Note: the PDK is modified. The flow below ran on ASAP7 with modified .lib files, in which the cells' delays, pin capacitances and power were randomly rescaled. The results are therefore not those of the original ASAP7. The other PDK files (.lef, .gds, wire RC) are unchanged.

<file path="src/rtl/debug_trace_pkg.sv">
// Shared types and constants for the debug trace serializer.
package debug_trace_pkg;

    localparam logic [3:0]  TRACE_WEN_ALL = 4'hf;
    localparam int unsigned TRACE_PC_W    = 32;
    localparam int unsigned TRACE_DATA_W  = 32;

    // Default entry layout; the top re-declares it with its own widths.
    typedef struct packed {
        logic [4:0]              rd;
        logic [TRACE_DATA_W-1:0] wdata;
        logic [TRACE_PC_W-1:0]   pc;
    } wb_entry_t;

endpackage

</file>
<file path="src/rtl/trace_fifo_2w1r.sv">
// Two-write/one-read circular buffer; din1 is stored behind din0 when both are pushed.
module trace_fifo_2w1r
    import debug_trace_pkg::*;
#(
    parameter int unsigned DEPTH   = 8,
    parameter type         entry_t = wb_entry_t,
    localparam int unsigned AW     = $clog2(DEPTH),
    localparam int unsigned CW     = AW + 1
) (
    input  logic          clk,
    input  logic          resetn,
    input  logic          push0,
    input  entry_t        din0,
    input  logic          push1,
    input  entry_t        din1,
    input  logic          pop,
    output entry_t        head,
    output logic [CW-1:0] count
);

    entry_t        mem_q [DEPTH];
    entry_t        mem_d [DEPTH];
    logic [AW-1:0] rd_ptr_q, rd_ptr_d;
    logic [AW-1:0] wr_ptr_q, wr_ptr_d;
    logic [CW-1:0] count_q, count_d;
    logic [AW-1:0] wr_idx1;

    always_comb begin
        mem_d   = mem_q;
        wr_idx1 = push0 ? wr_ptr_q + AW'(1) : wr_ptr_q;
        if (push0) mem_d[wr_ptr_q] = din0;
        if (push1) mem_d[wr_idx1] = din1;
        wr_ptr_d = wr_ptr_q + AW'(push0) + AW'(push1);
        rd_ptr_d = rd_ptr_q + AW'(pop);
        count_d  = count_q + CW'(push0) + CW'(push1) - CW'(pop);
    end

    always_ff @(posedge clk or negedge resetn) begin
        if (!resetn) begin
            mem_q    <= '{default: '0};
            rd_ptr_q <= '0;
            wr_ptr_q <= '0;
            count_q  <= '0;
        end else begin
            mem_q    <= mem_d;
            rd_ptr_q <= rd_ptr_d;
            wr_ptr_q <= wr_ptr_d;
            count_q  <= count_d;
        end
    end

    assign head  = mem_q[rd_ptr_q];
    assign count = count_q;

endmodule

</file>
<file path="src/rtl/debug_trace_serializer.sv">
// Merges two writeback slots into one single-issue debug trace stream with stall/overflow.
// Optional macro DEBUG_TRACE_SEQ_EN adds a 32-bit emitted-write sequence number output.
module debug_trace_serializer
    import debug_trace_pkg::*;
#(
    parameter int unsigned DEPTH  = 8,
    parameter int unsigned PC_W   = 32,
    parameter int unsigned DATA_W = 32
) (
    input  logic              clk,
    input  logic              resetn,
    input  logic              wb0_en,
    input  logic [4:0]        wb0_rd,
    input  logic [DATA_W-1:0] wb0_wdata,
    input  logic [PC_W-1:0]   wb0_pc,
    input  logic              wb1_en,
    input  logic [4:0]        wb1_rd,
    input  logic [DATA_W-1:0] wb1_wdata,
    input  logic [PC_W-1:0]   wb1_pc,
    output logic              trace_stall,
    output logic              trace_overflow,
    output logic [PC_W-1:0]   debug_wb_pc,
    output logic [3:0]        debug_wb_rf_wen,
    output logic [4:0]        debug_wb_rf_wnum,
`ifdef DEBUG_TRACE_SEQ_EN
    output logic [31:0]       debug_wb_seq,
`endif
    output logic [DATA_W-1:0] debug_wb_rf_wdata
);

    localparam int unsigned CW = $clog2(DEPTH) + 1;

    typedef struct packed {
        logic [4:0]        rd;
        logic [DATA_W-1:0] wdata;
        logic [PC_W-1:0]   pc;
    } entry_t;

    entry_t        e0, e1, head, cand0, cand1, out_q, out_d;
    logic          acc0, acc1, fifo_empty, pop, emit, push0, push1;
    logic          wen_q, wen_d, overflow_q, overflow_d;
    logic [1:0]    n_cand;
    logic [CW-1:0] count, room;

    assign e0 = '{rd: wb0_rd, wdata: wb0_wdata, pc: wb0_pc};
    assign e1 = '{rd: wb1_rd, wdata: wb1_wdata, pc: wb1_pc};

    always_comb begin
        acc0       = wb0_en && (wb0_rd != 5'd0);
        acc1       = wb1_en && (wb1_rd != 5'd0);
        fifo_empty = (count == '0);
        pop        = !fifo_empty;
        emit       = pop || acc0 || acc1;
        out_d      = out_q;
        cand0      = e0;
        cand1      = e1;
        n_cand     = 2'd0;
        if (fifo_empty) begin
            // Oldest accepted slot bypasses the FIFO; only a second one is buffered.
            if (emit) out_d = acc0 ? e0 : e1;
            cand0  = e1;
            n_cand = {1'b0, acc0 && acc1};
        end else begin
            out_d  = head;
            cand0  = acc0 ? e0 : e1;
            n_cand = 2'(acc0) + 2'(acc1);
        end
        // Slot freed by this edge's pop is reusable for a push in the same edge.
        room       = CW'(DEPTH) - count + CW'(pop);
        push0      = (n_cand != 2'd0) && (room != '0);
        push1      = (n_cand == 2'd2) && (room >= CW'(2));
        overflow_d = overflow_q || (push0 != (n_cand != 2'd0)) || (push1 != (n_cand == 2'd2));
        wen_d      = emit;
    end

    trace_fifo_2w1r #(
        .DEPTH   (DEPTH),
        .entry_t (entry_t)
    ) u_fifo (
        .clk    (clk),
        .resetn (resetn),
        .push0  (push0),
        .din0   (cand0),
        .push1  (push1),
        .din1   (cand1),
        .pop    (pop),
        .head   (head),
        .count  (count)
    );

    always_ff @(posedge clk or negedge resetn) begin
        if (!resetn) begin
            out_q      <= '0;
            wen_q      <= 1'b0;
            overflow_q <= 1'b0;
        end else begin
            out_q      <= out_d;
            wen_q      <= wen_d;
            overflow_q <= overflow_d;
        end
    end

`ifdef DEBUG_TRACE_SEQ_EN
    logic [31:0] seq_q, seq_d;

    always_comb begin
        seq_d = seq_q;
        if (emit) seq_d = seq_q + 32'd1;
    end

    always_ff @(posedge clk or negedge resetn) begin
        if (!resetn) seq_q <= '0;
        else         seq_q <= seq_d;
    end

    assign debug_wb_seq = seq_q;
`endif

    assign trace_stall       = (count >= CW'(DEPTH - 2));
    assign trace_overflow    = overflow_q;
    assign debug_wb_rf_wen   = wen_q ? TRACE_WEN_ALL : 4'h0;
    assign debug_wb_pc       = out_q.pc;
    assign debug_wb_rf_wnum  = out_q.rd;
    assign debug_wb_rf_wdata = out_q.wdata;

endmodule

</file>
<file path="config.mk">
export PLATFORM = asap7
export DESIGN_NAME = debug_trace_serializer
export DESIGN_NICKNAME = d
export VERILOG_FILES = /design/src/rtl/debug_trace_pkg.sv /design/src/rtl/trace_fifo_2w1r.sv /design/src/rtl/debug_trace_serializer.sv
export SDC_FILE = /design/constraint.sdc
export NUM_CORES = 2
export LEC_CHECK = 0
export ABC_CLOCK_PERIOD_IN_PS = 2670
export BUFFER_PORTS_ARGS = -buffer_cell BUFx4_ASAP7_75t_R
export CAP_MARGIN = 30
export CORE_MARGIN = 2
export CORE_UTILIZATION = 39
export CORNER = WC
export CTS_CLUSTER_SIZE = 24
export DETAILED_ROUTE_END_ITERATION = 12
export PLACE_DENSITY = 0.54
export SLEW_MARGIN = 20
export SYNTH_ARGS = -nofsm -noshare
export SYNTH_HDL_FRONTEND = slang
export SYNTH_HIERARCHICAL = 1
export SYNTH_MINIMUM_KEEP_SIZE = 0
export SYNTH_SLANG_ARGS = --single-unit
export WC_NLDM_LIB_FILES = /design/modified/asap7sc7p5t_AO_RVT_SS_nldm_211120.lib /design/modified/asap7sc7p5t_INVBUF_RVT_SS_nldm_220122.lib /design/modified/asap7sc7p5t_OA_RVT_SS_nldm_211120.lib /design/modified/asap7sc7p5t_SIMPLE_RVT_SS_nldm_211120.lib /design/modified/asap7sc7p5t_SEQ_RVT_SS_nldm_220123.lib
</file>
<file path="constraint.sdc">
# times in ps, capacitances in fF
create_clock -name clk -period 2670 [get_ports clk]
set_clock_uncertainty 10 [all_clocks]
set_input_delay 667.5 -clock clk [delete_from_list [all_inputs] [get_ports clk]]
set_output_delay 667.5 -clock clk [all_outputs]
set_load 1 [all_outputs]
</file>
<file path="asap7_excerpts/config.mk">
# Excerpt of asap7/config.mk
# A value set with ?= is a default, which the design's own settings replace.
export DONT_USE_CELLS          = *x1p*_ASAP7* *xp*_ASAP7*
export DONT_USE_CELLS          += SDF* ICG*
export MIN_ROUTING_LAYER       ?= M2
export MIN_CLK_ROUTING_LAYER   ?= M4
export MAX_ROUTING_LAYER       ?= M7
</file>
<file path="asap7_excerpts/tech.lef">
# Excerpt of asap7/lef/asap7_tech_1x_201209.lef
LAYER M2
  TYPE ROUTING ;
  DIRECTION HORIZONTAL ;
  WIDTH 0.018 ;
  PITCH 0.045 0.036 ;
END M2
LAYER M3
  TYPE ROUTING ;
  DIRECTION VERTICAL ;
  PITCH 0.036 ;
  WIDTH 0.018 ;
END M3
LAYER M4
  TYPE ROUTING ;
  DIRECTION HORIZONTAL ;
  PITCH 0.048 ;
  WIDTH 0.024 ;
END M4
LAYER M5
  TYPE ROUTING ;
  DIRECTION VERTICAL ;
  PITCH 0.048 ;
  WIDTH 0.024 ;
END M5
LAYER M6
  TYPE ROUTING ;
  DIRECTION HORIZONTAL ;
  PITCH 0.064 ;
  WIDTH 0.032 ;
END M6
LAYER M7
  TYPE ROUTING ;
  DIRECTION VERTICAL ;
  PITCH 0.064 ;
  WIDTH 0.032 ;
  TYPE ROUTING ;
  DIRECTION VERTICAL ;
END M7
# Excerpt of asap7/lef/asap7sc7p5t_28_R_1x_220121a.lef
SITE asap7sc7p5t
  CLASS CORE ;
  SIZE 0.054 BY 0.270 ;
END asap7sc7p5t
</file>
<file path="asap7_excerpts/setRC.tcl">
# Excerpt of asap7/setRC.tcl
# Resistance in kohm and capacitance in fF, per um of wire. Final timing uses extracted values instead.
set_layer_rc -layer M2 -resistance 4.62311E-02 -capacitance 1.84542E-01
set_layer_rc -layer M3 -resistance 3.63251E-02 -capacitance 1.53955E-01
set_layer_rc -layer M4 -resistance 2.03083E-02 -capacitance 1.89434E-01
set_layer_rc -layer M5 -resistance 1.93005E-02 -capacitance 1.71593E-01
set_layer_rc -layer M6 -resistance 1.18619E-02 -capacitance 1.76146E-01
set_layer_rc -layer M7 -resistance 1.25311E-02 -capacitance 1.47030E-01
set_wire_rc -signal -resistance 3.23151E-02 -capacitance 1.73323E-01
set_wire_rc -clock -resistance 5.13971E-02 -capacitance 1.44549E-01
</file>
<file path="asap7_excerpts/modified/cells.lib">
/* Modified .lib (not the original ASAP7 values) */
/* Excerpt of the modified library that the flow read. Cells: for some kinds of gate, the type with
   the most instances after synthesis. It also covers part of the worst setup path after synthesis.
   Some of that path's arcs have their delay table, with only the index points near the path's slews
   and loads. Where several tables fit an arc's edges, the slowest sets its delay; tables that set
   no delay on this path are left out. Further tables are examples, with their first few index
   points only. All files have the units and conditions of the first. Everything else is left out.
   */
/* /design/modified/asap7sc7p5t_AO_RVT_SS_nldm_211120.lib (modified) */
library (asap7sc7p5t_AO_RVT_SS_nldm_211120) {
  delay_model : table_lookup;
  capacitive_load_unit (1,ff);
  leakage_power_unit : "1pW";
  time_unit : "1ps";
  voltage_unit : "1V";
  nom_voltage : 0.63;
  lu_table_template (delay_template_7x7_x1) {
    variable_1 : input_net_transition;
    variable_2 : total_output_net_capacitance;
  }
  power_lut_template (power_template_7x7_x1) {
    variable_1 : input_transition_time;
    variable_2 : total_output_net_capacitance;
  }
  cell (AO21x1_ASAP7_75t_R) {
    area : 0.08748;
    leakage_power () {
      value : 3621.94;
    }
    pin (Y) {
      direction : output;
      function : "(A1 * A2) + (B)";
      internal_power () {
        related_pin : "B";
        when : "(!A1 * !A2)";
        rise_power (power_template_7x7_x1) {
          index_1 ("5, 10, 20");
          index_2 ("0.72, 1.44, 2.88");
          values ( \
            "0.154401, 0.159466, 0.163337", \
            "0.149929, 0.15519, 0.159426", \
            "0.141705, 0.14636, 0.151631" \
          );
        }
      }
    }
    pin (A1) {
      direction : input;
      capacitance : 0.576247;
    }
    pin (A2) {
      direction : input;
      capacitance : 0.591642;
    }
    pin (B) {
      direction : input;
      capacitance : 0.592638;
    }
  }
  cell (AOI21x1_ASAP7_75t_R) {
    area : 0.11664;
    pin (Y) {
      direction : output;
      function : "(!A1 * !B) + (!A2 * !B)";
      timing () {
        related_pin : "A2";
        timing_sense : negative_unate;
        timing_type : combinational;
        cell_rise (delay_template_7x7_x1) {
          index_1 ("20, 40, 80");
          index_2 ("1.44, 2.88, 5.76");
          values ( \
            "35.4003, 49.3486, 76.936", \
            "42.5778, 56.9551, 84.555", \
            "52.7879, 70.132, 100.132" \
          );
        }
      }
    }
    pin (A1) {
      direction : input;
      capacitance : 1.15298;
    }
    pin (A2) {
      direction : input;
      capacitance : 0.991594;
    }
    pin (B) {
      direction : input;
      capacitance : 1.19431;
    }
  }
}
/* /design/modified/asap7sc7p5t_INVBUF_RVT_SS_nldm_220122.lib (modified) */
library (asap7sc7p5t_INVBUF_RVT_SS_nldm_211120) {
  lu_table_template (delay_template_7x7_x1) {
    variable_1 : input_net_transition;
    variable_2 : total_output_net_capacitance;
  }
  cell (BUFx2_ASAP7_75t_R) {
    area : 0.0729;
    leakage_power () {
      value : 3828.38;
    }
    pin (Y) {
      direction : output;
      function : "A";
    }
    pin (A) {
      direction : input;
      capacitance : 0.420395;
    }
  }
  cell (BUFx3_ASAP7_75t_R) {
    area : 0.08748;
    pin (Y) {
      direction : output;
      function : "A";
      timing () {
        related_pin : "A";
        timing_sense : positive_unate;
        timing_type : combinational;
        cell_rise (delay_template_7x7_x1) {
          index_1 ("40, 80, 160");
          index_2 ("1.44, 2.88, 5.76, 11.52");
          values ( \
            "66.6817, 74.1224, 87.2519, 112.152", \
            "85.7943, 93.5419, 107.018, 132.109", \
            "112.347, 120.873, 134.787, 159.77" \
          );
        }
      }
    }
    pin (A) {
      direction : input;
      capacitance : 0.487797;
    }
  }
  cell (BUFx6f_ASAP7_75t_R) {
    area : 0.1458;
    pin (Y) {
      direction : output;
      function : "A";
      timing () {
        related_pin : "A";
        timing_sense : positive_unate;
        timing_type : combinational;
        cell_fall (delay_template_7x7_x1) {
          index_1 ("40, 80");
          index_2 ("2.88, 5.76");
          values ( \
            "70.3069, 77.0195", \
            "90.2668, 97.4841" \
          );
        }
      }
    }
    pin (A) {
      direction : input;
      capacitance : 0.928969;
    }
  }
  cell (INVx1_ASAP7_75t_R) {
    area : 0.04374;
    leakage_power () {
      value : 975.878;
    }
    pin (Y) {
      direction : output;
      function : "!A";
      timing () {
        related_pin : "A";
        timing_sense : negative_unate;
        timing_type : combinational;
        cell_rise (delay_template_7x7_x1) {
          index_1 ("5, 10, 20");
          index_2 ("0.72, 1.44, 2.88");
          values ( \
            "10.3335, 15.2082, 24.8338", \
            "12.1737, 17.0821, 26.7187", \
            "15.8184, 20.83, 30.4882" \
          );
        }
      }
    }
    pin (A) {
      direction : input;
      capacitance : 0.4688;
    }
  }
}
/* /design/modified/asap7sc7p5t_OA_RVT_SS_nldm_211120.lib (modified) */
library (asap7sc7p5t_OA_RVT_SS_nldm_211120) {
  lu_table_template (delay_template_7x7_x1) {
    variable_1 : input_net_transition;
    variable_2 : total_output_net_capacitance;
  }
  power_lut_template (power_template_7x7_x1) {
    variable_1 : input_transition_time;
    variable_2 : total_output_net_capacitance;
  }
  cell (OA21x2_ASAP7_75t_R) {
    area : 0.10206;
    leakage_power () {
      value : 4816.66;
    }
    pin (Y) {
      direction : output;
      function : "(A1 * B) + (A2 * B)";
      timing () {
        related_pin : "A1";
        timing_sense : positive_unate;
        timing_type : combinational;
        cell_rise (delay_template_7x7_x1) {
          index_1 ("20, 40, 80");
          index_2 ("1.44, 2.88");
          values ( \
            "36.9397, 43.0114", \
            "43.8082, 49.8585", \
            "54.7205, 60.8883" \
          );
        }
      }
      internal_power () {
        related_pin : "B";
        when : "(!A1 * A2)";
        rise_power (power_template_7x7_x1) {
          index_1 ("5, 10, 20");
          index_2 ("1.44, 2.88, 5.76");
          values ( \
            "0.240895, 0.251477, 0.261336", \
            "0.237524, 0.247733, 0.257763", \
            "0.231831, 0.241076, 0.251092" \
          );
        }
      }
    }
    pin (A1) {
      direction : input;
      capacitance : 0.513005;
    }
    pin (A2) {
      direction : input;
      capacitance : 0.542924;
    }
    pin (B) {
      direction : input;
      capacitance : 0.531608;
    }
  }
}
/* /design/modified/asap7sc7p5t_SIMPLE_RVT_SS_nldm_211120.lib (modified) */
library (asap7sc7p5t_SIMPLE_RVT_SS_nldm_211120) {
  lu_table_template (delay_template_7x7_x1) {
    variable_1 : input_net_transition;
    variable_2 : total_output_net_capacitance;
  }
  cell (AND2x2_ASAP7_75t_R) {
    area : 0.08748;
    pin (Y) {
      direction : output;
      function : "(A * B)";
      timing () {
        related_pin : "B";
        timing_sense : positive_unate;
        timing_type : combinational;
        cell_fall (delay_template_7x7_x1) {
          index_1 ("10, 20, 40");
          index_2 ("2.88, 5.76");
          values ( \
            "43.5457, 53.4959", \
            "48.0117, 57.9846", \
            "56.9056, 66.7654" \
          );
        }
      }
    }
    pin (A) {
      direction : input;
      capacitance : 0.53252;
    }
    pin (B) {
      direction : input;
      capacitance : 0.583562;
    }
  }
  cell (AND4x1_ASAP7_75t_R) {
    area : 0.10206;
    leakage_power () {
      value : 2780.63;
    }
    pin (Y) {
      direction : output;
      function : "(A * B * C * D)";
    }
    pin (A) {
      direction : input;
      capacitance : 0.658143;
    }
    pin (B) {
      direction : input;
      capacitance : 0.60802;
    }
    pin (C) {
      direction : input;
      capacitance : 0.603698;
    }
    pin (D) {
      direction : input;
      capacitance : 0.626512;
    }
  }
  cell (FAx1_ASAP7_75t_R) {
    area : 0.20412;
    leakage_power () {
      value : 4569.77;
    }
    pin (CON) {
      direction : output;
      function : "(!A * !B) + (!A * !CI) + (!B * !CI)";
    }
    pin (SN) {
      direction : output;
      function : "(A * B * !CI) + (A * !B * CI) + (!A * B * CI) + (!A * !B * !CI)";
    }
    pin (A) {
      direction : input;
      capacitance : 1.61416;
    }
    pin (B) {
      direction : input;
      capacitance : 1.76618;
    }
    pin (CI) {
      direction : input;
      capacitance : 1.34026;
    }
  }
  cell (MAJx2_ASAP7_75t_R) {
    area : 0.13122;
    pin (Y) {
      direction : output;
      function : "(A * B) + (A * C) + (B * C)";
      timing () {
        related_pin : "B";
        timing_sense : positive_unate;
        timing_type : combinational;
        when : "(A * !C)";
        cell_fall (delay_template_7x7_x1) {
          index_1 ("20, 40");
          index_2 ("1.44, 2.88");
          values ( \
            "51.7949, 57.742", \
            "58.2832, 64.3222" \
          );
        }
      }
    }
    pin (A) {
      direction : input;
      capacitance : 0.533645;
    }
    pin (B) {
      direction : input;
      capacitance : 1.00438;
    }
    pin (C) {
      direction : input;
      capacitance : 0.847316;
    }
  }
  cell (NAND2x1_ASAP7_75t_R) {
    area : 0.08748;
    leakage_power () {
      value : 1529.85;
    }
    pin (Y) {
      direction : output;
      function : "(!A) + (!B)";
      timing () {
        related_pin : "A";
        timing_sense : negative_unate;
        timing_type : combinational;
        cell_rise (delay_template_7x7_x1) {
          index_1 ("5, 10");
          index_2 ("0.72, 1.44");
          values ( \
            "21.7385, 28.6315", \
            "24.1263, 31.0785" \
          );
        }
      }
    }
    pin (A) {
      direction : input;
      capacitance : 0.776915;
    }
    pin (B) {
      direction : input;
      capacitance : 0.776533;
    }
  }
  cell (NOR2x1_ASAP7_75t_R) {
    area : 0.08748;
    leakage_power () {
      value : 2975.57;
    }
    pin (Y) {
      direction : output;
      function : "(!A * !B)";
      timing () {
        related_pin : "A";
        timing_sense : negative_unate;
        timing_type : combinational;
        cell_rise (delay_template_7x7_x1) {
          index_1 ("5, 10");
          index_2 ("0.72, 1.44");
          values ( \
            "15.4786, 20.6402", \
            "17.2902, 22.4902" \
          );
        }
      }
    }
    pin (A) {
      direction : input;
      capacitance : 1.00602;
    }
    pin (B) {
      direction : input;
      capacitance : 1.02255;
    }
  }
  cell (OR2x2_ASAP7_75t_R) {
    area : 0.08748;
    leakage_power () {
      value : 3880.96;
    }
    pin (Y) {
      direction : output;
      function : "(A) + (B)";
    }
    pin (A) {
      direction : input;
      capacitance : 0.510877;
    }
    pin (B) {
      direction : input;
      capacitance : 0.525767;
    }
  }
  cell (OR4x1_ASAP7_75t_R) {
    area : 0.10206;
    pin (Y) {
      direction : output;
      function : "(A) + (B) + (C) + (D)";
      timing () {
        related_pin : "D";
        timing_sense : positive_unate;
        timing_type : combinational;
        cell_fall (delay_template_7x7_x1) {
          index_1 ("20, 40, 80");
          index_2 ("0.72, 1.44");
          values ( \
            "115.231, 127.424", \
            "121.381, 133.589", \
            "131.962, 144.325" \
          );
        }
      }
    }
    pin (A) {
      direction : input;
      capacitance : 0.598307;
    }
    pin (B) {
      direction : input;
      capacitance : 0.55067;
    }
    pin (C) {
      direction : input;
      capacitance : 0.546321;
    }
    pin (D) {
      direction : input;
      capacitance : 0.566942;
    }
  }
  cell (TIEHIx1_ASAP7_75t_R) {
    area : 0.04374;
    leakage_power () {
      value : 2.2119;
    }
    pin (H) {
      direction : output;
      function : "1";
    }
  }
  cell (XNOR2x2_ASAP7_75t_R) {
    area : 0.16038;
    leakage_power () {
      value : 7019.11;
    }
    pin (Y) {
      direction : output;
      function : "(A * B) + (!A * !B)";
      timing () {
        related_pin : "A";
        timing_sense : positive_unate;
        timing_type : combinational;
        when : "B";
        cell_rise (delay_template_7x7_x1) {
          index_1 ("5, 10");
          index_2 ("1.44, 2.88, 5.76");
          values ( \
            "58.6511, 69.4752, 88.1774", \
            "61.0852, 71.9131, 90.6171" \
          );
        }
      }
    }
    pin (A) {
      direction : input;
      capacitance : 1.08263;
    }
    pin (B) {
      direction : input;
      capacitance : 1.03055;
    }
  }
}
/* /design/modified/asap7sc7p5t_SEQ_RVT_SS_nldm_220123.lib (modified) */
library (asap7sc7p5t_SEQ_RVT_SS_nldm_220123) {
  lu_table_template (delay_template_7x7) {
    variable_1 : input_net_transition;
    variable_2 : total_output_net_capacitance;
  }
  power_lut_template (passive_power_template_7x1) {
    variable_1 : input_transition_time;
  }
  cell (DFFASRHQNx1_ASAP7_75t_R) {
    area : 0.37908;
    leakage_power () {
      value : 6006.59;
    }
    pin (QN) {
      direction : output;
      function : "IQN";
      timing () {
        related_pin : "CLK";
        timing_sense : non_unate;
        timing_type : rising_edge;
        cell_rise (delay_template_7x7) {
          index_1 ("5, 10, 20");
          index_2 ("0.72, 1.44");
          values ( \
            "79.1817, 87.719", \
            "81.1158, 89.6685", \
            "85.02, 93.5809" \
          );
        }
      }
    }
    pin (CLK) {
      direction : input;
      capacitance : 0.355865;
      internal_power () {
        when : "(!D * !RESETN * !SETN * !QN)";
        rise_power (passive_power_template_7x1) {
          index_1 ("5, 10");
          values ( \
            "0.35661, 0.353969" \
          );
        }
      }
    }
    pin (D) {
      direction : input;
      capacitance : 0.432805;
    }
    pin (RESETN) {
      direction : input;
      capacitance : 0.5773;
    }
    pin (SETN) {
      direction : input;
      capacitance : 0.841656;
    }
    ff (IQN,IQNN) {
      clear : "!SETN";
      clocked_on : "CLK";
      next_state : "!D";
      preset : "!RESETN";
    }
  }
}
</file>
(results with the modified .lib)
## Cells and area after synthesis, for the excerpt's cell types

Instances and area:

| cell type | number | area (um2) |
|---|---|---|
| AO21x1 | 712 | 62.286 |
| DFFASRHQNx1 | 633 | 239.958 |
| BUFx2 | 563 | 41.043 |
| OA21x2 | 533 | 54.398 |
| INVx1 | 506 | 22.132 |
| NAND2x1 | 212 | 18.546 |
| AND4x1 | 211 | 21.535 |
| NOR2x1 | 143 | 12.510 |
| OR2x2 | 114 | 9.973 |
| BUFx3 | 112 | 9.798 |
| AOI21x1 | 73 | 8.515 |
| AND2x2 | 36 | 3.149 |
| BUFx6f | 8 | 1.166 |
| OR4x1 | 7 | 0.714 |
| XNOR2x2 | 6 | 0.962 |
| FAx1 | 3 | 0.612 |
| MAJx2 | 2 | 0.262 |
| TIEHIx1 | 2 | 0.087 |
| other types (20) | 1,022 | 154.286 |
| all cells | 4,898 | 661.932 |

## Worst setup path after synthesis, arc by arc

No wires, ideal clock.

| launch | value |
|---|---|
| kind | input to register |
| input arrival | 667.5 ps |

Arc by arc:

| cell type | timing arc | transitions | slew at the input (ps) | load (fF) | arc delay (ps) | output arrival (ps) |
|---|---|---|---|---|---|---|
| OR5x1 | E->Y | fall->fall | 0.0 | 0.93 | 138.0 | 805.5 |
| BUFx6f | A->Y | fall->fall | 55.0 | 5.26 | 83.5 | 889.0 |
| BUFx12f | A->Y | fall->fall | 34.9 | 6.25 | 67.9 | 956.9 |
| AND2x2 | B->Y | fall->fall | 27.1 | 4.21 | 55.8 | 1,012.7 |
| MAJx2 | B->Y | fall->fall | 37.2 | 0.53 | 53.5 | 1,066.2 |
| OA21x2 | B->Y | fall->fall | 18.8 | 5.82 | 44.4 | 1,110.6 |
| BUFx3 | A->Y | fall->fall | 41.2 | 5.56 | 90.6 | 1,201.3 |
| OR4x1 | D->Y | fall->fall | 51.6 | 0.49 | 120.5 | 1,321.8 |
| BUFx3 | A->Y | fall->fall | 39.1 | 3.94 | 83.1 | 1,404.9 |
| AOI21x1 | A2->Y | fall->rise | 41.6 | 2.59 | 54.6 | 1,459.4 |
| BUFx3 | A->Y | rise->rise | 82.8 | 5.06 | 104.7 | 1,564.1 |
| BUFx3 | A->Y | rise->rise | 63.3 | 5.08 | 95.6 | 1,659.8 |
| OA21x2 | A1->Y | rise->rise | 62.2 | 0.43 | 45.6 | 1,705.4 |

| at the end point | value |
|---|---|
| arrival time | 1,705.4 ps |
| required time | 2,623.9 ps |
| setup slack | 918.5 ps |

(results with the modified .lib)
==> flow_metrics.tcl <==
set metrics [dict create \
    area_growth_pct 9.44 \
    ctsHoldBuffers 0 \
    outcome "finished clean" \
    grt_pass1_vias 45293 \
    ant_nets 0 \
    finalMaxSlewViolations 0 \
    overflow 0 \
    timing.rr.start "u_fifo/count[1]" \
    grt_max_degree 59 \
    first_pass_iters 4 \
    rr_endpoint "u_fifo/mem_q[129]" \
    fin_crit_ps 1854 \
    endpoint_kind "flip-flop" \
    r2r_cells 16 \
    syn_avg_cell_area_um2 0.135 \
    gp_congestion 0.569 \
    grt_use_total 0.128 \
    crit_start "wb0_rd[4]" \
    hold_violations 0 \
    die_x_um 45.2 \
    viasPerCell 9.50 \
    setup_violations 0 \
    drc 0 \
    tightestPinTransition_ps 259 \
    synth_seq_cells 633 \
    clock.fmax_mhz 539 \
    cts.reportedPaths.clkPinSlew_ps 45 \
    cts_resized 0 \
    synth_cell_type_count 38 \
    synthCells 4898 \
    start_util 0.395 \
    synth.area.top_cells "DFFASRHQNx1 (36%), AO211x2 (9.7%), AO21x1 (9.4%)" \
    design_area_um2 724 \
    vdd_drop_max_mv 1.29 \
    max-cap-violations 0 \
    startpoint_type "input pin" \
    min_path_type "flip-flop to flip-flop" \
    power.density_nw_per_um2 3260 \
    ios 217 \
    clk_path_buf_depth 3 \
    clock-sinks 633 \
    hold_path_depth 2 \
    leakagePower_nw 13900 \
    fin_crit_sh 0.695 \
    grt_pass1_wl_um 31800 \
    critPathRequiredTime_ps 2956 \
    synth_area_leader_cell "DFFASRHQNx1" \
    cts_buffers 46 \
    cts_tree "built" \
    rsz0062_at_grt "no" \
    root_buffer "BUFx8" \
    coreArea_um2 1680 \
    endpoint "u_fifo/mem_q[115]" \
    seq_area_frac_synth 0.363 \
    portBuffers 216 \
    fp.dieH_um 45.2 \
    worst_ep_arrival_time_ps 2140 \
    wl_um 23000 \
    criticalPathCategory "input pin to flip-flop" \
    antennaDiodeCount 0 \
    synth_top_area_frac 0.363 \
    hpwl_um 13400 \
    fin_nets 5452 \
    vias 54355 \
    insertion_delay_ps 317 \
    cts_setup_buffers 0 \
    dpl-instance-area_um2 697 \
    reg2reg_slack_ps 988 \
    layout_commonest_cell "AO21x1" \
    cts_max_level 2 \
    drive_gt1_frac 0.331 \
    synth_area_um2 662 \
    cp_max_fo 26 \
    drt_iter0_markers 1383 \
    design.die.area_um2 2040 \
    mostFrequentLayoutCells "AO21x1 (712), DFFASRHQNx1 (633), TIEHIx1 (633)" \
    ys_warn_count 33 \
    wl_per_cell_um 4.03 \
    slew-limit-headroom 0.190 \
    placementRows 151 \
    setup-tns-final_ps 0 \
]
Yosys cell counts:
library cell and number:
AND2x2 36, AND2x4 1, AND3x1 68, AND4x1 211, AND5x1 69, AO211x2 276
AO21x1 712, AO221x1 71, AO222x2 46, AO22x1 1, AO22x2 1, AO32x1 138
AOI21x1 73, AOI22x1 1, BUFx12f 1, BUFx2 563, BUFx3 112, BUFx4f 11
BUFx6f 8, DFFASRHQNx1 633, FAx1 3, INVx1 506, INVx2 2, MAJx2 2
NAND2x1 212, NAND2x2 2, NOR2x1 143, OA211x2 209, OA21x2 533, OA221x2 22
OAI21x1 2, OR2x2 114, OR3x1 95, OR4x1 7, OR5x1 3, TIEHIx1 2
XNOR2x2 6, XOR2x2 3
report_power, final:
part	total, mW	internal (mW)	switching [mW]	leakage, nW
Sequential	0.692	0.639	0.0510	2220
Combinational	1.37	0.850	0.505	10900
Clock	0.305	0.227	0.0779	847
Total	2.36	1.72	0.634	13900
per-layer routing:
| layer | vias to the layer above | GRT usage | routed length (um) |
|---|---|---|---|
| M6 | 0 | 0 | 0 |
| M4 | 347 | 0.0387 | 3030 |
| M1 | 17693 | - | - |
| M5 | 0 | 0.0164 | 429 |
| M7 | - | 0 | 0 |
| M3 | 4697 | 0.261 | 11100 |
| M2 | 31618 | 0.306 | 8470 |
logic make-up after synthesis:
| family | Yosys count | synth area share |
|---|---|---|
| XOR/XNOR | 9 | 0.00218 |
| AO/OA/AOI/OAI | 2085 | 0.384 |
| buffers and inverters | 1203 | 0.115 |
| other | 2 | 0.000132 |
| AND/OR/NAND/NOR | 961 | 0.135 |
| flip-flops | 633 | 0.363 |
| adder cells (fa/ha/maj) | 5 | 0.00132 |
area by class of cell:
cell class	instances	area, um^2
Fill cell	8344	951
Multi-Input combinational cell	3060	346
Sequential cell	633	240
Timing Repair Buffer	425	56.9
Tie cell	633	27.7
Inverter	508	22.6
Clock buffer	81	19.6
Tap cell	378	11.0
Clock inverter	4	0.612
registers in the layout (all words and copies together), names as in the netlist:
signal / cells
debug_wb_rf_wdata: 32
trace_overflow: 1
debug_wb_pc: 32
wen_q: 1
debug_wb_rf_wnum: 5
u_fifo/wr_ptr_q: 3
u_fifo/rd_ptr_q: 3
u_fifo/count: 4
u_fifo/mem_q: 552
how the worst min path moves through the flow:
stage,startpoint,end,slack (ps)
finish,u_fifo/mem_q[147],u_fifo/mem_q[147],117
global route,u_fifo/mem_q[162],u_fifo/mem_q[162],121
CTS,u_fifo/mem_q[339],u_fifo/mem_q[339],117
detailed placement,u_fifo/mem_q[339],u_fifo/mem_q[339],115
global placement,u_fifo/mem_q[150],u_fifo/mem_q[150],116
floorplan,trace_overflow,trace_overflow,109
worst max-delay path: stages:
cell,delay [ps]
BUFx4,70
OR5x1,229
AND2x2,102
MAJx2,58
OA21x2,83
BUFx6f,154
AND2x2,137
BUFx6f,154
AND2x2,77
BUFx6f,84
BUFx16f,106
BUFx12f,86
AO21x1,61
OA21x2,41
per-stage QoR:
| step | utilization | setup slack (ps) | power [mW] | hold slack, ps | std cells |
|---|---|---|---|---|---|
| global route | 0.432 | 840 | 2.41 | 121 | 5722 |
| detailed placement | 0.416 | 587 | 2.03 | 115 | 5612 |
| floorplan | - | 919 | 1.84 | 109 | 5529 |
| finish | 0.432 | 816 | 2.36 | 117 | 5722 |
| CTS | 0.428 | 916 | 2.32 | 117 | 5697 |
| global placement | 0.415 | 586 | 2.02 | 116 | 5606 |
Power figures use the tool's default switching activity.
